This design was run with a modified .lib file in place of the original IHP SG13G2 PDK's. Gate delays, capacitances and power were changed (see the excerpt below), so these are not the results of the original IHP SG13G2. The PDK's .lef, .gds and wire RC files are unchanged.

<file path="src/rtl/vcm_sweep_ctrl.sv">
// vcm_sweep_ctrl: VCM focus-sweep sequencer (REQ/ACK code writes, settle timer, abort).
// Define VCM_PEAK_TRACK_EN to add the MEASURE state and BEST_POS peak tracking.
module vcm_sweep_ctrl #(
   parameter int DATA_W   = 10,
   parameter int STEP_W   = 10,
   parameter int SETTLE_W = 20,
   parameter int FOCUS_W  = 16
) (
   input  logic                CLK_50,
   input  logic                RESET,
   input  logic                START,
   input  logic                ABORT,
   input  logic [1:0]          MODE,
   input  logic [DATA_W-1:0]   POS_MIN,
   input  logic [DATA_W-1:0]   POS_MAX,
   input  logic [DATA_W-1:0]   STEP_SIZE,
   input  logic [SETTLE_W-1:0] SETTLE,
   output logic                VCM_REQ,
   output logic [15:0]         VCM_DATA,
   input  logic                VCM_ACK,
   input  logic [FOCUS_W-1:0]  FOCUS_VAL,
   input  logic                FOCUS_VLD,
   output logic [STEP_W-1:0]   STEP,
   output logic                BUSY,
   output logic                DONE,
   output logic [DATA_W-1:0]   BEST_POS
);

   // state      | meaning
   // ST_IDLE    | waiting for START, config not latched
   // ST_REQ     | VCM_REQ high, waiting for VCM_ACK
   // ST_SETTLE  | settle down-counter running after an ACK
   // ST_MEASURE | waiting for FOCUS_VLD (peak tracking builds only)
   // ST_NEXT    | one cycle: compute next code / direction / finish
   // ST_DONE    | one-cycle DONE pulse
   typedef enum logic [2:0] {
      ST_IDLE, ST_REQ, ST_SETTLE, ST_MEASURE, ST_NEXT, ST_DONE
   } state_t;

   state_t state, state_nxt;

   logic [1:0]          mode_q;
   logic [DATA_W-1:0]   min_q, max_q, step_q;
   logic [SETTLE_W-1:0] settle_q, settle_cnt;
   logic [DATA_W-1:0]   pos, pos_nxt;
   logic                dir_up, dir_nxt;
   logic                abort_pend;
   logic [STEP_W-1:0]   step_cnt;

   logic [DATA_W:0]     up_sum, dn_diff;
   logic [DATA_W-1:0]   up_pos, dn_pos;
   logic                up_end, dn_end, degen;

   // One extra bit so the sum cannot wrap and the difference flags underflow.
   always_comb begin
      up_sum  = {1'b0, pos} + {1'b0, step_q};
      dn_diff = {1'b0, pos} - {1'b0, step_q};
      up_pos  = (up_sum > {1'b0, max_q}) ? max_q : up_sum[DATA_W-1:0];
      dn_pos  = (dn_diff[DATA_W] || (dn_diff[DATA_W-1:0] < min_q)) ? min_q
                                                                   : dn_diff[DATA_W-1:0];
   end

   assign up_end = (pos >= max_q);
   assign dn_end = (pos <= min_q);
   assign degen  = (max_q <= min_q);

   always_comb begin
      state_nxt = state;
      pos_nxt   = pos;
      dir_nxt   = dir_up;
      case (state)
         ST_IDLE: begin
            if (START) state_nxt = ST_REQ;
         end
         ST_REQ: begin
            if (VCM_ACK) state_nxt = (abort_pend || ABORT) ? ST_DONE : ST_SETTLE;
         end
         ST_SETTLE: begin
            if (ABORT) begin
               state_nxt = ST_DONE;
            end else if (settle_cnt == '0) begin
`ifdef VCM_PEAK_TRACK_EN
               state_nxt = ST_MEASURE;
`else
               state_nxt = ST_NEXT;
`endif
            end
         end
         ST_MEASURE: begin
`ifdef VCM_PEAK_TRACK_EN
            if (ABORT)          state_nxt = ST_DONE;
            else if (FOCUS_VLD) state_nxt = ST_NEXT;
`else
            state_nxt = ST_NEXT;
`endif
         end
         ST_NEXT: begin
            if (ABORT || degen || (mode_q == 2'd2)) begin
               state_nxt = ST_DONE;
            end else if (dir_up) begin
               if (!up_end) begin
                  pos_nxt   = up_pos;
                  state_nxt = ST_REQ;
               end else if (mode_q == 2'd0) begin
                  state_nxt = ST_DONE;
               end else begin
                  // Reverse and step at once so the end code is not written twice.
                  dir_nxt   = 1'b0;
                  pos_nxt   = dn_pos;
                  state_nxt = ST_REQ;
               end
            end else begin
               if (!dn_end) begin
                  pos_nxt   = dn_pos;
                  state_nxt = ST_REQ;
               end else if (mode_q == 2'd3) begin
                  dir_nxt   = 1'b1;
                  pos_nxt   = up_pos;
                  state_nxt = ST_REQ;
               end else begin
                  state_nxt = ST_DONE;
               end
            end
         end
         ST_DONE: begin
            state_nxt = ST_IDLE;
         end
         default: begin
            state_nxt = ST_IDLE;
         end
      endcase
   end

   always_ff @(posedge CLK_50) begin
      if (RESET) begin
         state      <= ST_IDLE;
         mode_q     <= '0;
         min_q      <= '0;
         max_q      <= '0;
         step_q     <= '0;
         settle_q   <= '0;
         settle_cnt <= '0;
         pos        <= '0;
         dir_up     <= 1'b1;
         abort_pend <= 1'b0;
         step_cnt   <= '0;
      end else begin
         state <= state_nxt;
         case (state)
            ST_IDLE: begin
               if (START) begin
                  mode_q     <= MODE;
                  min_q      <= POS_MIN;
                  max_q      <= POS_MAX;
                  step_q     <= (STEP_SIZE == '0) ? DATA_W'(1) : STEP_SIZE;
                  settle_q   <= SETTLE;
                  pos        <= POS_MIN;
                  dir_up     <= 1'b1;
                  abort_pend <= 1'b0;
                  step_cnt   <= '0;
               end
            end
            ST_REQ: begin
               // Abort is held until the in-flight write is acknowledged.
               if (ABORT) abort_pend <= 1'b1;
               if (VCM_ACK) begin
                  if (step_cnt != '1) step_cnt <= step_cnt + STEP_W'(1);
                  settle_cnt <= settle_q;
               end
            end
            ST_SETTLE: begin
               if (settle_cnt != '0) settle_cnt <= settle_cnt - SETTLE_W'(1);
            end
            ST_NEXT: begin
               pos    <= pos_nxt;
               dir_up <= dir_nxt;
            end
            default: begin
            end
         endcase
      end
   end

   assign VCM_REQ  = (state == ST_REQ);
   assign BUSY     = (state != ST_IDLE);
   assign DONE     = (state == ST_DONE);
   assign STEP     = step_cnt;
   assign VCM_DATA = {2'b00, pos, {(14-DATA_W){1'b0}}};

`ifdef VCM_PEAK_TRACK_EN
   logic [FOCUS_W-1:0] best_val;
   logic [DATA_W-1:0]  best_pos;

   // Strict compare: a tie keeps the earlier code.
   always_ff @(posedge CLK_50) begin
      if (RESET) begin
         best_val <= '0;
         best_pos <= '0;
      end else if ((state == ST_IDLE) && START) begin
         best_val <= '0;
         best_pos <= POS_MIN;
      end else if ((state == ST_MEASURE) && FOCUS_VLD && (FOCUS_VAL > best_val)) begin
         best_val <= FOCUS_VAL;
         best_pos <= pos;
      end
   end

   assign BEST_POS = best_pos;
`else
   logic unused_focus;
   assign unused_focus = &{1'b0, FOCUS_VAL, FOCUS_VLD};
   assign BEST_POS     = '0;
`endif

endmodule

</file>
<file path="config.mk">
export PLATFORM = ihp-sg13g2
export DESIGN_NAME = vcm_sweep_ctrl
export DESIGN_NICKNAME = d
export VERILOG_FILES = /design/src/rtl/vcm_sweep_ctrl.sv
export SDC_FILE = /design/constraint.sdc
export NUM_CORES = 1
export LEC_CHECK = 0
export BUFFER_PORTS_ARGS = -buffer_cell sg13g2_buf_4
export CAP_MARGIN = 30
export CORE_MARGIN = 20
export CORE_UTILIZATION = 40
export DETAILED_ROUTE_END_ITERATION = 12
export LIB_FILES = /design/modified/sg13g2_stdcell_typ_1p20V_25C.lib
export PLACE_DENSITY = 0.65
export SLEW_MARGIN = 25
export SYNTH_ARGS = -nofsm -noshare
export SYNTH_HDL_FRONTEND = slang
export SYNTH_SLANG_ARGS = --single-unit
export TNS_END_PERCENT = 10
</file>
<file path="constraint.sdc">
create_clock -name CLK_50 -period 4.8 [get_ports CLK_50]
set_input_delay 0.48 -clock CLK_50 [delete_from_list [all_inputs] [get_ports CLK_50]]
set_output_delay 0.48 -clock CLK_50 [all_outputs]
set_load 0.005 [all_outputs]
</file>
<file path="ihp-sg13g2_excerpts/config.mk">
# Excerpt of ihp-sg13g2/config.mk
# A value set with ?= is a default, which the design's own settings replace.
export DONT_USE_CELLS += \
sg13g2_lgcp_1 \
sg13g2_sighold \
sg13g2_slgcp_1 \
sg13g2_dfrbp_2
export MIN_ROUTING_LAYER    ?= Metal2
export MAX_ROUTING_LAYER    ?= Metal5
</file>
<file path="ihp-sg13g2_excerpts/tech.lef">
# Excerpt of ihp-sg13g2/lef/sg13g2_tech.lef
LAYER Metal1
  TYPE ROUTING ;
  DIRECTION HORIZONTAL ;
  PITCH 0.42 ;
  WIDTH 0.16 ;
END Metal1
LAYER Metal2
  TYPE ROUTING ;
  DIRECTION VERTICAL ;
  PITCH 0.48 ;
  WIDTH 0.20 ;
END Metal2
LAYER Metal3
  TYPE ROUTING ;
  DIRECTION HORIZONTAL ;
  PITCH 0.42 ;
  WIDTH 0.20 ;
END Metal3
LAYER Metal4
  TYPE ROUTING ;
  DIRECTION VERTICAL ;
  PITCH 0.48 ;
  WIDTH 0.20 ;
END Metal4
LAYER Metal5
  TYPE ROUTING ;
  DIRECTION HORIZONTAL ;
  PITCH 0.42 ;
  WIDTH 0.20 ;
END Metal5
# Excerpt of ihp-sg13g2/lef/sg13g2_stdcell.lef
SITE CoreSite
  CLASS CORE ;
  SIZE 0.48 BY 3.78 ;
END CoreSite
</file>
<file path="ihp-sg13g2_excerpts/setRC.tcl">
# Excerpt of ihp-sg13g2/setRC.tcl
# Resistance in kohm and capacitance in pF, per um of wire. Final timing uses extracted values instead.
set_layer_rc -layer Metal2 -resistance 2.53519E-03 -capacitance 1.69121E-04
set_layer_rc -layer Metal3 -resistance 1.54329E-03 -capacitance 1.82832E-04
set_layer_rc -layer Metal4 -resistance 6.31424E-04 -capacitance 1.66454E-04
set_layer_rc -layer Metal5 -resistance 6.84051E-04 -capacitance 8.57431E-05
set_wire_rc -signal -resistance 2.07259E-03 -capacitance 1.73072E-04
set_wire_rc -clock -resistance 2.48603E-03 -capacitance 1.44812E-04
</file>
<file path="ihp-sg13g2_excerpts/modified/cells.lib">
/* Modified .lib (not the original IHP SG13G2 values) */
/* Excerpt of the modified library that the flow read. It holds, for a selection of cell families,
   the type with the most total area after synthesis of run 1. Some cells of the worst setup path
   after layout of run 1 are included. Some of that path's arcs have their delay table, with only
   the index points near the path's slews and loads. Where several tables fit an arc's edges, the
   slowest sets its delay; tables that set no delay on this path are left out. Further tables are
   examples, with their first few index points only. Everything else is left out. */
/* /design/modified/sg13g2_stdcell_typ_1p20V_25C.lib (modified) */
library (sg13g2_stdcell_typ_1p20V_25C) {
  delay_model : table_lookup;
  capacitive_load_unit (1,pf);
  leakage_power_unit : "1pW";
  time_unit : "1ns";
  voltage_unit : "1V";
  nom_voltage : 1.2;
  power_lut_template (POWER_7x7ds1) {
    variable_1 : input_transition_time;
    variable_2 : total_output_net_capacitance;
  }
  lu_table_template (TIMING_DELAY_7x7ds1) {
    variable_1 : input_net_transition;
    variable_2 : total_output_net_capacitance;
  }
  power_lut_template (passive_POWER_7x1ds1) {
    variable_1 : input_transition_time;
  }
  cell (sg13g2_a21oi_1) {
    area : 9.072;
    cell_leakage_power : 161.413;
    pin (Y) {
      direction : "output";
      function : "!((A1*A2)+B1)";
      internal_power () {
        related_pin : "B1";
        rise_power (POWER_7x7ds1) {
          index_1 ("0.0186, 0.0966, 0.174");
          index_2 ("0.001, 0.0234, 0.039");
          values ( \
            "0.0015213, 0.00182483, 0.00179683", \
            "0.00148097, 0.00165601, 0.00168859", \
            "0.00158544, 0.00160408, 0.00164444" \
          );
        }
      }
    }
    pin (A1) {
      direction : "input";
      capacitance : 0.00280295;
      rise_capacitance : 0.00277691;
      fall_capacitance : 0.00282899;
    }
    pin (A2) {
      direction : "input";
      capacitance : 0.00283603;
      rise_capacitance : 0.00287911;
      fall_capacitance : 0.00279294;
    }
    pin (B1) {
      direction : "input";
      capacitance : 0.00267681;
      rise_capacitance : 0.00274238;
      fall_capacitance : 0.00261124;
    }
  }
  cell (sg13g2_a21oi_2) {
    area : 14.5152;
    pin (Y) {
      direction : "output";
      function : "!((A1*A2)+B1)";
      timing () {
        related_pin : "A2";
        timing_sense : negative_unate;
        timing_type : combinational;
        cell_rise (TIMING_DELAY_7x7ds1) {
          index_1 ("0.0186, 0.0966");
          index_2 ("0.001, 0.0468");
          values ( \
            "0.088732, 0.323158", \
            "0.136675, 0.380809" \
          );
        }
      }
    }
    pin (A1) {
      direction : "input";
      capacitance : 0.00540613;
      rise_capacitance : 0.00535504;
      fall_capacitance : 0.0054572;
    }
    pin (A2) {
      direction : "input";
      capacitance : 0.00565466;
      rise_capacitance : 0.00573936;
      fall_capacitance : 0.00556996;
    }
    pin (B1) {
      direction : "input";
      capacitance : 0.0052453;
      rise_capacitance : 0.00537693;
      fall_capacitance : 0.00511366;
    }
  }
  cell (sg13g2_and2_1) {
    area : 9.072;
    cell_leakage_power : 158.251;
    pin (X) {
      direction : "output";
      function : "(A*B)";
      timing () {
        related_pin : "A";
        timing_sense : positive_unate;
        timing_type : combinational;
        cell_rise (TIMING_DELAY_7x7ds1) {
          index_1 ("0.0186, 0.0966, 0.174");
          index_2 ("0.001, 0.0234, 0.039");
          values ( \
            "0.0702754, 0.143187, 0.189512", \
            "0.104396, 0.17834, 0.224584", \
            "0.126788, 0.201607, 0.248091" \
          );
        }
      }
    }
    pin (A) {
      direction : "input";
      capacitance : 0.00172894;
      rise_capacitance : 0.00173017;
      fall_capacitance : 0.0017277;
    }
    pin (B) {
      direction : "input";
      capacitance : 0.00172456;
      rise_capacitance : 0.00176086;
      fall_capacitance : 0.00168826;
    }
  }
  cell (sg13g2_buf_1) {
    area : 7.2576;
    cell_leakage_power : 176.507;
    pin (X) {
      direction : "output";
      function : "A";
      timing () {
        related_pin : "A";
        timing_sense : positive_unate;
        timing_type : combinational;
        cell_fall (TIMING_DELAY_7x7ds1) {
          index_1 ("0.0966, 0.174, 0.3294");
          index_2 ("0.001, 0.0234");
          values ( \
            "0.147883, 0.245895", \
            "0.182378, 0.282793", \
            "0.229614, 0.336639" \
          );
        }
      }
    }
    pin (A) {
      direction : "input";
      capacitance : 0.00219549;
      rise_capacitance : 0.00222395;
      fall_capacitance : 0.00216703;
    }
  }
  cell (sg13g2_dfrbpq_1) {
    area : 48.9888;
    cell_leakage_power : 495.201;
    pin (Q) {
      direction : "output";
      function : "IQ";
      timing () {
        related_pin : "CLK";
        timing_sense : non_unate;
        timing_type : rising_edge;
        cell_rise (TIMING_DELAY_7x7ds1) {
          index_1 ("0.0186, 0.0966");
          index_2 ("0.001, 0.0234, 0.039");
          values ( \
            "0.234468, 0.332334, 0.397308", \
            "0.290824, 0.389553, 0.454701" \
          );
        }
      }
    }
    pin (CLK) {
      direction : "input";
      capacitance : 0.00180029;
      rise_capacitance : 0.00193008;
      fall_capacitance : 0.00164887;
      internal_power () {
        rise_power (passive_POWER_7x1ds1) {
          index_1 ("0.0186, 0.0966");
          values ( \
            "0.00784323, 0.00756895" \
          );
        }
      }
    }
    pin (D) {
      direction : "input";
      capacitance : 0.000922753;
      rise_capacitance : 0.000916195;
      fall_capacitance : 0.000929318;
    }
    pin (RESET_B) {
      direction : "input";
      capacitance : 0.00330633;
      rise_capacitance : 0.00331278;
      fall_capacitance : 0.00330095;
    }
    ff (IQ,IQN) {
      clear : "RESET_B'";
      clocked_on : "CLK";
      next_state : "D";
    }
  }
  cell (sg13g2_inv_1) {
    area : 5.4432;
    cell_leakage_power : 72.4537;
    pin (Y) {
      direction : "output";
      function : "!(A)";
      timing () {
        related_pin : "A";
        timing_sense : negative_unate;
        timing_type : combinational;
        cell_rise (TIMING_DELAY_7x7ds1) {
          index_1 ("0.0186, 0.0966, 0.174");
          index_2 ("0.001, 0.0234");
          values ( \
            "0.0401012, 0.165549", \
            "0.0776751, 0.248389", \
            "0.0964456, 0.314009" \
          );
        }
      }
    }
    pin (A) {
      direction : "input";
      capacitance : 0.00209324;
      rise_capacitance : 0.00213102;
      fall_capacitance : 0.00205547;
    }
  }
  cell (sg13g2_mux2_1) {
    area : 18.144;
    cell_leakage_power : 256.193;
    pin (X) {
      direction : "output";
      function : "(!S*A0)+(S*A1)";
      timing () {
        related_pin : "S";
        timing_sense : negative_unate;
        timing_type : combinational;
        when : "(A0 * !A1)";
        cell_rise (TIMING_DELAY_7x7ds1) {
          index_1 ("0.0186, 0.0966");
          index_2 ("0.001, 0.0234, 0.039");
          values ( \
            "0.142141, 0.227309, 0.281039", \
            "0.183101, 0.268397, 0.322144" \
          );
        }
      }
    }
    pin (A0) {
      direction : "input";
      capacitance : 0.00228005;
      rise_capacitance : 0.00231487;
      fall_capacitance : 0.00224523;
    }
    pin (A1) {
      direction : "input";
      capacitance : 0.00236538;
      rise_capacitance : 0.00240006;
      fall_capacitance : 0.0023307;
    }
    pin (S) {
      direction : "input";
      capacitance : 0.00414125;
      rise_capacitance : 0.0041792;
      fall_capacitance : 0.0041033;
    }
  }
  cell (sg13g2_nand2_1) {
    area : 7.2576;
    cell_leakage_power : 86.9328;
    pin (Y) {
      direction : "output";
      function : "!(A*B)";
      timing () {
        related_pin : "A";
        timing_sense : negative_unate;
        timing_type : combinational;
        cell_rise (TIMING_DELAY_7x7ds1) {
          index_1 ("0.0186, 0.0966");
          index_2 ("0.001, 0.0234, 0.039");
          values ( \
            "0.0377119, 0.144188, 0.215959", \
            "0.0725513, 0.214992, 0.289323" \
          );
        }
      }
      internal_power () {
        related_pin : "B";
        rise_power (POWER_7x7ds1) {
          index_1 ("0.0186, 0.0966");
          index_2 ("0.001, 0.0234");
          values ( \
            "0.00118925, 0.0012792", \
            "0.00109625, 0.00119621" \
          );
        }
      }
    }
    pin (A) {
      direction : "input";
      capacitance : 0.00268391;
      rise_capacitance : 0.00272271;
      fall_capacitance : 0.00264512;
    }
    pin (B) {
      direction : "input";
      capacitance : 0.00276965;
      rise_capacitance : 0.00287931;
      fall_capacitance : 0.00265999;
    }
  }
  cell (sg13g2_nor2_1) {
    area : 7.2576;
    cell_leakage_power : 101.167;
    pin (Y) {
      direction : "output";
      function : "!(A+B)";
    }
    pin (A) {
      direction : "input";
      capacitance : 0.00255417;
      rise_capacitance : 0.00253023;
      fall_capacitance : 0.00257811;
    }
    pin (B) {
      direction : "input";
      capacitance : 0.00245201;
      rise_capacitance : 0.00251393;
      fall_capacitance : 0.00239009;
    }
  }
  cell (sg13g2_nor4_2) {
    area : 21.7728;
    pin (Y) {
      direction : "output";
      function : "!(A+B+C+D)";
      timing () {
        related_pin : "A";
        timing_sense : negative_unate;
        timing_type : combinational;
        cell_rise (TIMING_DELAY_7x7ds1) {
          index_1 ("0.0186, 0.0966, 0.174");
          index_2 ("0.001, 0.0468");
          values ( \
            "0.219072, 0.760645", \
            "0.26922, 0.811876", \
            "0.302029, 0.850358" \
          );
        }
      }
    }
    pin (A) {
      direction : "input";
      capacitance : 0.00483746;
      rise_capacitance : 0.00478157;
      fall_capacitance : 0.00489334;
    }
    pin (B) {
      direction : "input";
      capacitance : 0.00480241;
      rise_capacitance : 0.00478784;
      fall_capacitance : 0.00481698;
    }
    pin (C) {
      direction : "input";
      capacitance : 0.00476453;
      rise_capacitance : 0.00478813;
      fall_capacitance : 0.00474093;
    }
    pin (D) {
      direction : "input";
      capacitance : 0.00464853;
      rise_capacitance : 0.00480369;
      fall_capacitance : 0.00449338;
    }
  }
  cell (sg13g2_o21ai_1) {
    area : 9.072;
    cell_leakage_power : 138.038;
    pin (Y) {
      direction : "output";
      function : "!((A1+A2)*B1)";
      timing () {
        related_pin : "A1";
        timing_sense : negative_unate;
        timing_type : combinational;
        cell_rise (TIMING_DELAY_7x7ds1) {
          index_1 ("0.0186, 0.0966");
          index_2 ("0.001, 0.0234, 0.039");
          values ( \
            "0.0828835, 0.277297, 0.41042", \
            "0.118232, 0.31748, 0.450953" \
          );
        }
      }
    }
    pin (A1) {
      direction : "input";
      capacitance : 0.00306811;
      rise_capacitance : 0.0031524;
      fall_capacitance : 0.00298382;
    }
    pin (A2) {
      direction : "input";
      capacitance : 0.00303995;
      rise_capacitance : 0.00321006;
      fall_capacitance : 0.00286983;
    }
    pin (B1) {
      direction : "input";
      capacitance : 0.00292076;
      rise_capacitance : 0.00300265;
      fall_capacitance : 0.00283887;
    }
  }
  cell (sg13g2_or4_1) {
    area : 14.5152;
    cell_leakage_power : 111.698;
    pin (X) {
      direction : "output";
      function : "(A+B+C+D)";
    }
    pin (A) {
      direction : "input";
      capacitance : 0.00196677;
      rise_capacitance : 0.00197678;
      fall_capacitance : 0.00195676;
    }
    pin (B) {
      direction : "input";
      capacitance : 0.00189783;
      rise_capacitance : 0.00192451;
      fall_capacitance : 0.00187117;
    }
    pin (C) {
      direction : "input";
      capacitance : 0.00187294;
      rise_capacitance : 0.00191168;
      fall_capacitance : 0.0018342;
    }
    pin (D) {
      direction : "input";
      capacitance : 0.00181054;
      rise_capacitance : 0.00188979;
      fall_capacitance : 0.00173129;
    }
  }
  cell (sg13g2_or4_2) {
    area : 16.3296;
    pin (X) {
      direction : "output";
      function : "(A+B+C+D)";
      timing () {
        related_pin : "A";
        timing_sense : positive_unate;
        timing_type : combinational;
        cell_fall (TIMING_DELAY_7x7ds1) {
          index_1 ("0.0186, 0.0966, 0.174, 0.3294");
          index_2 ("0.001, 0.0468, 0.078, 0.1296");
          values ( \
            "0.400848, 0.583069, 0.660767, 0.775455", \
            "0.446136, 0.628028, 0.707283, 0.820639", \
            "0.479905, 0.662375, 0.741092, 0.85525", \
            "0.533285, 0.718348, 0.797572, 0.9118" \
          );
        }
      }
    }
    pin (A) {
      direction : "input";
      capacitance : 0.00195162;
      rise_capacitance : 0.00195974;
      fall_capacitance : 0.00194349;
    }
    pin (B) {
      direction : "input";
      capacitance : 0.0018963;
      rise_capacitance : 0.0019207;
      fall_capacitance : 0.0018719;
    }
    pin (C) {
      direction : "input";
      capacitance : 0.00187226;
      rise_capacitance : 0.00190929;
      fall_capacitance : 0.00183523;
    }
    pin (D) {
      direction : "input";
      capacitance : 0.00180733;
      rise_capacitance : 0.00188722;
      fall_capacitance : 0.00172743;
    }
  }
  cell (sg13g2_tiehi) {
    area : 7.2576;
    cell_leakage_power : 101.616;
    pin (L_HI) {
      direction : "output";
      function : "1";
    }
  }
  cell (sg13g2_xnor2_1) {
    area : 14.5152;
    cell_leakage_power : 210.348;
    pin (Y) {
      direction : "output";
      function : "!(A^B)";
      timing () {
        related_pin : "A";
        timing_sense : non_unate;
        timing_type : combinational;
        cell_fall (TIMING_DELAY_7x7ds1) {
          index_1 ("0.0966, 0.174");
          index_2 ("0.001, 0.0234");
          values ( \
            "0.114963, 0.268994", \
            "0.142953, 0.316486" \
          );
        }
      }
    }
    pin (A) {
      direction : "input";
      capacitance : 0.00399147;
      rise_capacitance : 0.00401504;
      fall_capacitance : 0.00396791;
    }
    pin (B) {
      direction : "input";
      capacitance : 0.0036127;
      rise_capacitance : 0.00362782;
      fall_capacitance : 0.00359758;
    }
  }
}
</file>
# results with the modified .lib
### Word level (Yosys, flattened, before mapping)

Index checks and enable logic that the tools add are counted.

| word-level totals | value |
|---|---|
| memory bits (read-only) | 0 |
| word-level logic and storage cells | 98 |
| memories kept | 0 |
| register bits after elaboration | 97 |
| memory bits (writable) | 0 |
| output and inout bits | 39 |
| latch bits | 0 |

| cells by class | value |
|---|---|
| multiply operators | 0 |
| $add $sub $neg | 4 |
| shift operators | 0 |
| equality and inequality tests | 17 |
| bitwise operators | 0 |
| mux-type cells | 41 |
| divide/modulo/power cells | 0 |
| reduce and logical (&&, ||, !) cells | 20 |
| order comparisons | 5 |

Operators with widths:

| operator | count |
|---|---|
| 2-to-1 mux 10 bit | 13 |
| 2-to-1 mux 20 bit | 2 |
| one-hot mux 10 bit (2 select lines) | 2 |
| one-hot mux 20 bit (2 select lines) | 1 |
| 2-to-1 mux 3 bit | 11 |
| <= comparator 10 bit | 2 |
| zero test 20 bit | 1 |
| nonzero test 20 bit | 1 |
| subtractor 20 x 1 -> 20 bit (second input constant) | 1 |
| one-hot mux 3 bit (5 select lines) | 1 |
| AND reduction 3 bit | 4 |
| adder 10 x 10 -> 11 bit | 1 |
| greater-than comparator 11 x 10 -> 1 bit | 1 |
| subtractor 10 x 10 -> 11 bit | 1 |
| adder 10 x 1 -> 10 bit (second input constant) | 1 |
| greater-or-equal comparator 10 bit | 1 |
| zero test 10 bit | 1 |
| less-than comparator 10 bit | 1 |
| != test 10 bit (second input constant) | 1 |
| 2-to-1 mux 1 bit | 9 |
| != test 2 bit (second input constant) | 4 |
| != test 4 bit (second input constant) | 2 |
| == test 3 x 2 -> 1 bit (second input constant) | 2 |
| == test 3 bit (second input constant) | 2 |
| 13 further kinds | 21 |

### Longest topological paths before layout

Gate-level depths: netlist of run 1.

| depth | value |
|---|---|
| word-level depth | 9 |
| mapped depth | 17 |

### Worst setup path before layout of run 1

OpenSTA, ideal clock, no wires.

| timing path | value |
|---|---|
| path type | reg2reg |
| from | register pos[0] |
| to | register pos[3] |
| path slack | 0.993 ns |
| stages on the path, launching flop included | 18 |
| arrival | 3.544 ns |
| clock period less this slack | 3.807 ns |
| setup time | 0.262 ns |
| cell sequence | dfrbpq_1 -> buf_16 -> nor2b_2 -> buf_2 -> a221oi_1 -> buf_2 -> or3_1 -> and3_1 -> or4_1 -> a221oi_1 -> a221oi_1 -> o21ai_1 -> nand4_1 -> a21oi_2 -> buf_8 -> mux2_1 -> o21ai_1 -> a21oi_2 |

| between the ends | value |
|---|---|
| longest elaborated chain between the ends | 9 |
| elaborated cells between the ends (all ways) | 19 |
| classes of those cells | 2 x add/sub; 4 x order compare; 2 x eq/ne; 9 x mux; 2 x reduce/logical |

Ends and longest elaborated chain:

| what | line | RTL |
|---|---|---|
| from (decl) | 45 | `logic [DATA_W-1:0] pos, pos_nxt;` |
| from (signal assigned) | 175 | `pos <= pos_nxt;` |
| subtractor 10 x 10 -> 11 bit | 57 | `dn_diff = {1'b0, pos} - {1'b0, step_q};` |
| less-than comparator 10 bit | 59 | `dn_pos = (dn_diff[DATA_W] \|\| (dn_diff[DATA_W-1:0] < min_q)) ? min_q` |
| logical OR 1 bit | 59 |  |
| 2-to-1 mux 10 bit | 59 |  |
| 2-to-1 mux 10 bit | 104 | `end else if (mode_q == 2'd0) begin` |
| 2-to-1 mux 10 bit | 101 | `if (!up_end) begin` |
| 2-to-1 mux 10 bit | 100 | `end else if (dir_up) begin` |
| 2-to-1 mux 10 bit | 98 | `if (ABORT \|\| degen \|\| (mode_q == 2'd2)) begin` |
| one-hot mux 10 bit (2 select lines) | 149 | `case (state)` |

Several ways; a longest one is shown, not always the timed one. The select of a mux whose other input is x is not followed.
A chain may end at the register's enable or synchronous reset.

### Worst setup path after layout of run 1

| timing path | value |
|---|---|
| from | register pos[0] |
| to | register pos[8] |

The elaborated chain is that of the path after synthesis.

### Cells and area after synthesis of run 1, for the excerpt's cell types

Cells by type:

| cell type | count | total area (um^2) |
|---|---|---|
| dfrbpq_1 | 97 | 4751.9 |
| nand2_1 | 145 | 1052.4 |
| a21oi_1 | 82 | 743.9 |
| o21ai_1 | 67 | 607.8 |
| mux2_1 | 30 | 544.3 |
| nor2_1 | 74 | 537.1 |
| buf_1 | 60 | 435.5 |
| xnor2_1 | 21 | 304.8 |
| inv_1 | 44 | 239.5 |
| a21oi_2 | 11 | 159.7 |
| and2_1 | 13 | 117.9 |
| nor4_2 | 4 | 87.1 |
| or4_1 | 4 | 58.1 |
| tiehi | 1 | 7.3 |
| types not in the excerpt (26) | 275 | 3139.4 |
| all cells | 928 | 12786.5 |

### Slew, load and delay along the final worst setup path of run 1

With extracted wires. A load is pins plus wire; the timer also models wire resistance, so a delay can differ from the table's value at that load.

| launch | value |
|---|---|
| path type | reg2reg |
| launch clock arrival | 0.5521 ns |

Arc by arc:

| cell type | timing arc | transitions | wire delay to the input (ns) | input slew (ns) | load capacitance (pF) | cell delay (ns) |
|---|---|---|---|---|---|---|
| dfrbpq_1 | CLK -> Q | rise -> rise | 0.0000 | 0.0607 | 0.0232 | 0.3623 |
| a22oi_1 | A1 -> Y | rise -> fall | 0.0002 | 0.1505 | 0.0062 | 0.2049 |
| or2_1 | B -> X | fall -> fall | 0.0001 | 0.1427 | 0.0118 | 0.2828 |
| a21oi_2 | A2 -> Y | fall -> rise | 0.0001 | 0.0946 | 0.0109 | 0.1879 |
| xnor2_1 | A -> Y | rise -> fall | 0.0001 | 0.1430 | 0.0075 | 0.1799 |
| a221oi_1 | A2 -> Y | fall -> rise | 0.0001 | 0.1180 | 0.0033 | 0.3045 |
| buf_2 | A -> X | rise -> rise | 0.0000 | 0.1969 | 0.0153 | 0.2522 |
| nor3_2 | C -> Y | rise -> fall | 0.0003 | 0.0824 | 0.0058 | 0.0930 |
| nor4_2 | A -> Y | fall -> rise | 0.0000 | 0.1384 | 0.0154 | 0.4584 |
| nor3_2 | C -> Y | rise -> fall | 0.0002 | 0.3856 | 0.0060 | 0.1717 |
| nor4_2 | C -> Y | fall -> rise | 0.0000 | 0.1422 | 0.0117 | 0.3750 |
| nor4_2 | C -> Y | rise -> fall | 0.0002 | 0.3256 | 0.0038 | 0.1986 |
| or4_2 | A -> X | fall -> fall | 0.0000 | 0.1574 | 0.0510 | 0.6648 |
| buf_1 | A -> X | fall -> fall | 0.0003 | 0.2220 | 0.0091 | 0.2341 |
| mux2_1 | S -> X | fall -> rise | 0.0002 | 0.0739 | 0.0082 | 0.1984 |
| a21oi_2 | A2 -> Y | rise -> fall | 0.0001 | 0.0688 | 0.0012 | 0.1030 |

| at the end point | value |
|---|---|
| arrival | 4.8257 ns |
| data required time | 5.1267 ns |
| path slack | 0.3010 ns |

# results with the modified .lib
==> results.ini, run 1 <==
[yosys]
yosys_warnings = 1
ys_ff_latch = 97
synthTopCellsByCount = nand2_1 (145), dfrbpq_1 (97), a21oi_1 (82)
synth-main-ff-cell = dfrbpq_1
yosysTopAreaCell = dfrbpq_1
synth_most_common_cell = nand2_1
syn_area_um2 = 12800
postSynthAreaPerCell_um2 = 13.8
yosysSeqAreaShare_pct = 37.2
synth_area_leaders = dfrbpq_1 (37%), nand2_1 (8.2%), a21oi_1 (5.8%), o21ai_1 (4.8%), mux2_1 (4.3%)
synthCells = 928
yosysUniqueCellTypes = 40
synth_top_cell_area_share_pct = 37.2

[route]
drt-total-wl_um = 27100
drcViolationCount = 0
dr.max_layer_used = Metal5
ant_nets = 0
wl_metal3_um = 11700
wl_metal2_um = 14600
detail_route.iter0.violations = 363
routedWlPerCell_um = 24.0
metal4WireLength_um = 814
avgViaCountPerCell = 5.75
firstDrtPassIters = 5
num_vias = 6501

[min_path]
worstHoldPathCells = 2
worst_hold_path_type = in -> reg

[cts]
cts_buffer_depth = 2
clk_latency_ns = 0.55
cts_made_buffers = 17
cts-root-buf = buf_8
cts_sinks = 97
cts_tree = done
cts.clk_slew.worst_paths_ns = 0.06
htreeDepth = 4

[floorplan]
die-area_um2 = 47900
start_util_pct = 41.2
die_height_um = 219
well_tap_count = 0
core.rowCount = 46
core_um2 = 31000
die_width_um = 219
ios = 113

[placement]
portBuffers = 79
dp_hpwl_um = 21800
gp_congestion = 0.518
dp.cells = 1088
placed_area_um2 = 14300

[cells_and_area]
fin_cells = 1130
fillers = 1877
diodes = 0
ff_latch_area_um2 = 4760
syn_to_final_growth_pct = 19.1
fin_util_pct = 49.1
drive_above_1_share_pct = 11.9
multi_input_area_um2 = 6830
final_cell_area_um2 = 15200
nets = 1191

[critical_path]
path_buf_inv = 2
cpMostUsedCell = nor4_2
worst-endpoint-arrival_ns = 4.83
r2r-end = pos[8]
reg2reg_depth = 15
critPathKind = reg -> reg
crit_end = pos[8]
r2r_slack_ns = 0.30
path_delay_family = simple AND/OR/NAND/NOR gates
slowest_stage = or4_2
path_cells = a22oi_1 > or2_1 > a21oi_2 > xnor2_1 > a221oi_1 > buf_2 > nor3_2 > nor4_2 > nor3_2 > nor4_2 > nor4_2 > or4_2 > buf_1 > mux2_1 > a21oi_2
cp-start-kind = flip-flop
worst-path-stages = 15
crit_required_ns = 5.13
critPathMaxStageDelay_ns = 0.66
rr_startpoint = pos[0]
critPathLaunch = pos[0]
worst-path-max-fanout = 8
critPathCaptureType = flip-flop

[pwr]
p_seq_share_pct = 41.3
vdd_drop_max_v = 0.00295
power_density_nw_per_um2 = 143
comb_power_share_pct = 31.6
pwr-share-clk_pct = 27.2
finalPower_mw = 2.18
switching_share_pct = 31.9
leakage_nw = 1760
switchingPower_uw = 695
intPower_mw = 1.48

[global_route]
overflow = 0
antenna_found_initial = 0
grt_pass1_wl_um = 42400
grtUsageTotal_pct = 7.54
first_global_vias = 6525
grt_start_max_net_pins = 17

[sta]
max_slew_margin_pct = 79.3
min_period_ns = 4.50
skew_ns = 0.00244
setup_viol = 0
period_share_pct = 93.7
finalSetupTns_ns = 0
fanout_violations = 1
slew_viol_final = 0
fmax_mhz = 222
hold_viol = 0
tightestPinTransition_ns = 0.519

[flow_run]
maxCapViolations = 0

[run_status]
violations = max-fanout violations
status = complete, but fails checks

-- metrics by stage --
stage	setup slack [ns]	hold WS [ns]
2_1_floorplan	0.993	0.451
3_3_place_gp	0.277	0.481
6_report	0.301	0.202
5_1_grt	-0.0210	0.165
4_1_cts	0.138	0.176
3_5_place_dp	0.177	0.485
-- power groups by stage --
stage          clock, mW  combinational [mW]  sequential, mW
6_report           0.591               0.687           0.899
5_1_grt            0.639               0.775           0.907
4_1_cts            0.607               0.664           0.898
3_5_place_dp           0               0.660           0.912
3_3_place_gp           0               0.650           0.910
2_1_floorplan          0               0.527           0.873
-- layout by cell type (no fill, tap or decap), types with 13 or more instances in the layout --
cell type  netlist  final
nand3_1         13     13
buf_4           13     79
buf_16           2     16
nor2b_1         20     20
tiehi            1     97
xor2_1          14     14
o21ai_1         67     67
a22oi_1         36     36
nor2_1          74     74
a21o_1          14     14
mux2_1          30     30
nor3_1          45     42
nand2b_1        29     29
a221oi_1        18     18
buf_1           60     69
xnor2_1         21     21
a21oi_1         82     81
and2_1          13     13
dfrbpq_1        97     95
tielo            1     16
nand2_1        145    145
inv_1           44     59
-- per-layer routing --
metal | track usage (%) | vias to the layer above
Metal1 | - | 3498
Metal2 | 18.7 | 2889
Metal3 | 12.0 | 110
Metal5 | 0 | -
Metal4 | 0.249 | 4
-- state kept, by name, indices dropped and copies added (netlist names) --
name,cells
dir_up,1
mode_q,2
max_q,10
pos,10
state,3
abort_pend,1
STEP,10
settle_cnt,20
step_q,10
settle_q,20
min_q,10
-- cell families (layout without fill, tap and decap cells) --
family	Yosys count	count (layout)	synth area share (%)
simple gates	395	395	26.5
mux	30	30	4.26
other cells	2	113	0.114
flops	97	97	37.2
buf+inv	140	231	9.62
xor+xnor	35	35	3.97
compound gates	229	229	18.4
-- worst min-delay path by stage --
stage,endpoint,from
final,settle_q[16],RESET
after global routing,settle_q[15],RESET
after CTS,settle_q[16],RESET
after detailed placement,settle_q[13],settle_q[13]
after global placement,settle_q[2],settle_q[2]
after floorplan,settle_q[18],settle_q[18]
-- worst register-to-register path: cells and delay by family, from the launching register on --
family	cells	stage delay (ns)
xor+xnor	1	0.18
simple gates	7	2.24
flops	1	0.36
compound gates	4	0.80
buf+inv	2	0.48
mux	1	0.20
-- what timing repair did --
action / in CTS / in global routing
setup endpoints to repair: 0 / 9
resized for setup: 0 / 10
hold buffers: 0 / 0
setup buffers: 0 / 10
-- cell type report --
| cell class | count | area share (%) |
|---|---|---|
| Sequential cell | 97 | 31.2 |
| Timing Repair Buffer | 154 | 11.5 |
| Multi-Input combinational cell | 689 | 44.9 |
| Clock inverter | 15 | 0.536 |
| Inverter | 45 | 1.62 |
| Tie cell | 113 | 5.38 |
| Clock buffer | 17 | 4.92 |
No activity file was read; power rests on OpenSTA's default activity.
==> inputs of run 2 (changes only) <==
CTS_BUF_LIST = sg13g2_buf_16   (was unset)
HOLD_SLACK_MARGIN = 0.03   (was unset)
SLEW_MARGIN = 10   (was 25)
# results with the modified .lib
==> results.ini, run 2 (synthesized netlist as in run 1, its figures left out) <==
[critical_path]
critPathKind = reg -> reg
reg2reg_depth = 15
rr_startpoint = step_q[1]
worst-path-max-fanout = 8
worst-endpoint-arrival_ns = 4.68
r2r_slack_ns = 0.29
critPathCaptureType = flip-flop
critPathLaunch = step_q[1]
cp-start-kind = flip-flop
crit_required_ns = 4.97
crit_end = pos[8]
r2r-end = pos[8]

[cts]
cts_sinks = 97
clk_latency_ns = 0.40
cts.clk_slew.worst_paths_ns = 0.05
htreeDepth = 4
cts-root-buf = buf_16
cts_made_buffers = 17
ctsHoldBuffers = 0
cts_tree = done
cts_buffer_depth = 2

[cells_and_area]
drive_above_1_share_pct = 11.9
final_common_cell = nand2_1
syn_to_final_growth_pct = 19.3
fin_cells = 1130
largestRegisters = settle_cnt (20), settle_q (20)
diodes = 0
nets = 1191
final_cell_mix = nand2_1 (145), tiehi (97), dfrbpq_1 (96)

[route]
firstDrtPassIters = 5
drcViolationCount = 0
wl_metal3_um = 11700
dr.max_layer_used = Metal5
drt-total-wl_um = 27100
ant_nets = 0
detail_route.iter0.violations = 360
wl_metal2_um = 14400
avgViaCountPerCell = 5.76
metal4WireLength_um = 960
num_vias = 6511
routedWlPerCell_um = 24.0

[floorplan]
well_tap_count = 0
ios = 113
die_height_um = 219
die-area_um2 = 47900
core_um2 = 31000
die_width_um = 219
core.rowCount = 46
start_util_pct = 41.2

[sta]
fmax_mhz = 222
setup_viol = 0
slew_viol_final = 0
fanout_violations = 1
min_period_ns = 4.51
hold_viol = 0
tightestPinTransition_ns = 0.527
max_slew_margin_pct = 79.0
setup_ws_ns = 0.286
skew_ns = 0.00331
period_share_pct = 94.0

[global_route]
overflow = 0
first_global_vias = 6519
grt_pass1_wl_um = 42400
grt_start_max_net_pins = 17
antenna_found_initial = 0
grtUsageTotal_pct = 7.54

[placement]
dp_worst_setup_slack_ns = 0.177
gp_congestion = 0.518
dp.cells = 1088
portBuffers = 79
dp_hpwl_um = 21800

[pwr]
vdd_drop_max_v = 0.00307
leakage_nw = 1760
power_density_nw_per_um2 = 143

[run_status]
violations = max-fanout violations
status = complete, but fails checks

[min_path]
worst_hold_path_type = in -> reg

[flow_run]
maxCapViolations = 0

run 2: worst min path at each step:
stage                  from      endpoint  slack, ns  cells past startpoint
2_1_floorplan  settle_q[18]  settle_q[18]       0.45                      2
3_3_place_gp    settle_q[2]   settle_q[2]       0.48                      2
3_5_place_dp   settle_q[13]  settle_q[13]       0.49                      2
4_1_cts               RESET  settle_q[16]       0.32                      2
5_1_grt               RESET  settle_q[15]       0.33                      2
6_report              RESET  settle_q[16]       0.36                      2
run 2: repair_timing:
item                                    CTS  global route
gates resized for setup                   0             9
setup buffers                             0            10
endpoints found under the setup margin    0             9
run 2: area by class of cell:
| type | count | area, µm² |
|---|---|---|
| sequential | 97 | 4750 |
| clock inverter | 15 | 81.6 |
| clock buffer | 17 | 771 |
| timing repair buffer | 154 | 1750 |
| inverter | 45 | 247 |
| tie | 113 | 820 |
| fill | 1873 | 15800 |
| multi-input combinational | 689 | 6830 |
run 2: routing by layer:
| layer | up-vias | global-route usage (%) |
|---|---|---|
| Metal5 | - | 0 |
| Metal4 | 2 | 0.193 |
| Metal2 | 2873 | 18.8 |
| Metal3 | 136 | 11.9 |
| Metal1 | 3500 | - |
run 2: report_power, final:
group | total [mW] | internal (mW) | switching [mW]
registers | 0.901 | 0.841 | 0.0596
logic | 0.687 | 0.275 | 0.411
clock network | 0.590 | 0.366 | 0.222
total | 2.18 | 1.48 | 0.693
run 2: stage by stage:
| step | cell area, µm² | TNS, ns | hold slack [ns] | total power [mW] | util (%) |
|---|---|---|---|---|---|
| global route | 15300 | -0.0272 | 0.332 | 2.32 | 49.1 |
| global placement | 14300 | 0 | 0.481 | 1.56 | 45.9 |
| floorplan | 13600 | 0 | 0.451 | 1.40 | - |
| detailed placement | 14300 | 0 | 0.485 | 1.57 | 45.9 |
| CTS | 15100 | 0 | 0.325 | 2.17 | 48.7 |
| finish | 15300 | 0 | 0.357 | 2.18 | 49.1 |
run 2: critical path, cell delays in order, from the launching register on:
cell and delay (ns):
dfrbpq_1 0.37, a22oi_1 0.19, or2_1 0.28, a21oi_2 0.19, xnor2_1 0.18, a221oi_1 0.31
buf_2 0.25, nor3_2 0.09, nor4_2 0.46, nor3_2 0.17, nor4_2 0.38, nor4_2 0.20
or4_2 0.66, buf_1 0.23, mux2_1 0.20, a21oi_2 0.10
==> inputs of run 3 (changes only) <==
CORE_MARGIN = 24   (was 20)
# results with the modified .lib
==> results.ini, run 3 (synthesized netlist as in run 1, its figures left out) <==
[run_status]
status = complete, but fails checks
violations = max-fanout violations

[cells_and_area]
drive_above_1_share_pct = 11.5
final_cell_area_um2 = 15200
diodes = 0
syn_to_final_growth_pct = 18.7
final_cell_mix = nand2_1 (145), dfrbpq_1 (97), tiehi (97)
nets = 1187
final_common_cell = nand2_1
largestRegisters = settle_cnt (20), settle_q (20)

[global_route]
grt_start_max_net_pins = 17
grtUsageTotal_pct = 7.17
overflow = 0
grt_pass1_wl_um = 42600
first_global_vias = 6516
antenna_found_initial = 0

[sta]
min_period_ns = 4.70
max_slew_margin_pct = 77.7
fanout_violations = 1
period_share_pct = 97.8
finalSetupTns_ns = 0
tightestPinTransition_ns = 0.559
setup_viol = 0
fmax_mhz = 213
hold_viol = 0
slew_viol_final = 0
setup_ws_ns = 0.105
rsz0062_at_grt = yes
skew_ns = 0.0122

[floorplan]
die_height_um = 227
die_width_um = 227
ios = 113
die-area_um2 = 51400
well_tap_count = 0
start_util_pct = 41.2
core.rowCount = 46
core_um2 = 31000

[route]
wl_metal3_um = 11900
detail_route.iter0.violations = 369
routedWlPerCell_um = 24.7
wl_metal2_um = 14800
metal4WireLength_um = 988
avgViaCountPerCell = 5.84
ant_nets = 0
drt-total-wl_um = 27800
num_vias = 6574
firstDrtPassIters = 5
drcViolationCount = 0
dr.max_layer_used = Metal5

[cts]
cts-root-buf = buf_16
cts_made_buffers = 17
clk_latency_ns = 0.41
ctsHoldBuffers = 0
cts_buffer_depth = 2
cts_tree = done
cts.clk_slew.worst_paths_ns = 0.05
cts_sinks = 97
htreeDepth = 4

[min_path]
worst_hold_path_type = in -> reg

[placement]
placed_area_um2 = 14300
portBuffers = 79
dp_hpwl_um = 22100
gp_congestion = 0.505
dp_worst_setup_slack_ns = 0.154

[flow_run]
maxCapViolations = 0

[critical_path]
worst-endpoint-arrival_ns = 4.85
critPathKind = reg -> reg
path_cells = a22oi_1 > or2_1 > a21oi_2 > xnor2_1 > a221oi_1 > nor3_2 > nor4_2 > nor3_2 > nor4_2 > nor4_1 > or4_2 > buf_1 > mux2_1 > a21oi_2
cp-start-kind = flip-flop
path_delay_family = simple AND/OR/NAND/NOR gates
path_buf_inv = 1
slowest_stage = or4_2
worst-path-max-fanout = 8
crit_required_ns = 4.96
critPathMaxStageDelay_ns = 0.64
critPathCaptureType = flip-flop

[pwr]
vdd_drop_max_v = 0.00182
power_density_nw_per_um2 = 144
leakage_nw = 1770

-- run 3: changes by cell type in the layout (fill, tap and decap cells not counted) --
cell	previous run	this run
a21oi_2	12	11
or2_1	6	5
buf_2	3	2
buf_8	3	1
buf_1	69	68
a21oi_1	81	82
or2_2	0	1
nor3_1	42	43
dfrbpq_1	96	97
dfrbpq_2	1	0
nor3_2	5	4
-- run 3: cell type report --
class | instances | area [µm²]
clock inverters | 15 | 81.6
flip-flops and latches | 97 | 4750
inverters | 45 | 247
multi-input cells | 689 | 6820
clock buffers | 17 | 771
tie cells | 113 | 820
fillers | 1880 | 15900
repair buffers | 150 | 1680
-- run 3: repair_timing --
item	CTS	global route
setup buffers	0	5
endpoints found under the setup margin	0	9
hold endpoints to repair	0	0
resized for setup	0	6
-- run 3: final timing paths --
path	depth (start not counted)	to	slack [ns]	startpoint
setup reg to reg	14	pos[8]	0.10	step_q[1]
hold reg to reg	2	settle_q[2]	0.50	settle_q[2]
setup / recovery	14	pos[8]	0.10	step_q[1]
hold / removal	2	step_q[8]	0.37	RESET
-- run 3: per-layer routing --
metal | track usage (%) | up-vias
Metal1 | - | 3495
Metal2 | 17.9 | 2950
Metal3 | 11.3 | 126
Metal4 | 0.196 | 3
Metal5 | 0 | -
-- run 3: metrics by stage --
stage                     total power, mW  std cells  hold WS [ns]  utilization [%]
final                                2.19       1126         0.371             48.9
after global routing                 2.32       1126         0.337             48.9
after CTS                            2.18       1121         0.344             48.7
after detailed placement             1.57       1089         0.487             45.9
after global placement               1.56       1089         0.472             45.9
after floorplan                      1.40       1039         0.451                -
-- run 3: where the power goes --
part | switching [mW] | internal (mW) | total [mW]
Clock | 0.234 | 0.367 | 0.602
Combinational | 0.416 | 0.270 | 0.686
Sequential | 0.0576 | 0.841 | 0.898
Total | 0.708 | 1.48 | 2.19
-- run 3: worst reg2reg max path, stage by stage (launching register included) --
cell and delay [ns]:
dfrbpq_1 0.38, a22oi_1 0.20, or2_1 0.28, a21oi_2 0.19, xnor2_1 0.18, a221oi_1 0.52
nor3_2 0.19, nor4_2 0.49, nor3_2 0.19, nor4_2 0.42, nor4_1 0.23, or4_2 0.64
buf_1 0.23, mux2_1 0.20, a21oi_2 0.11
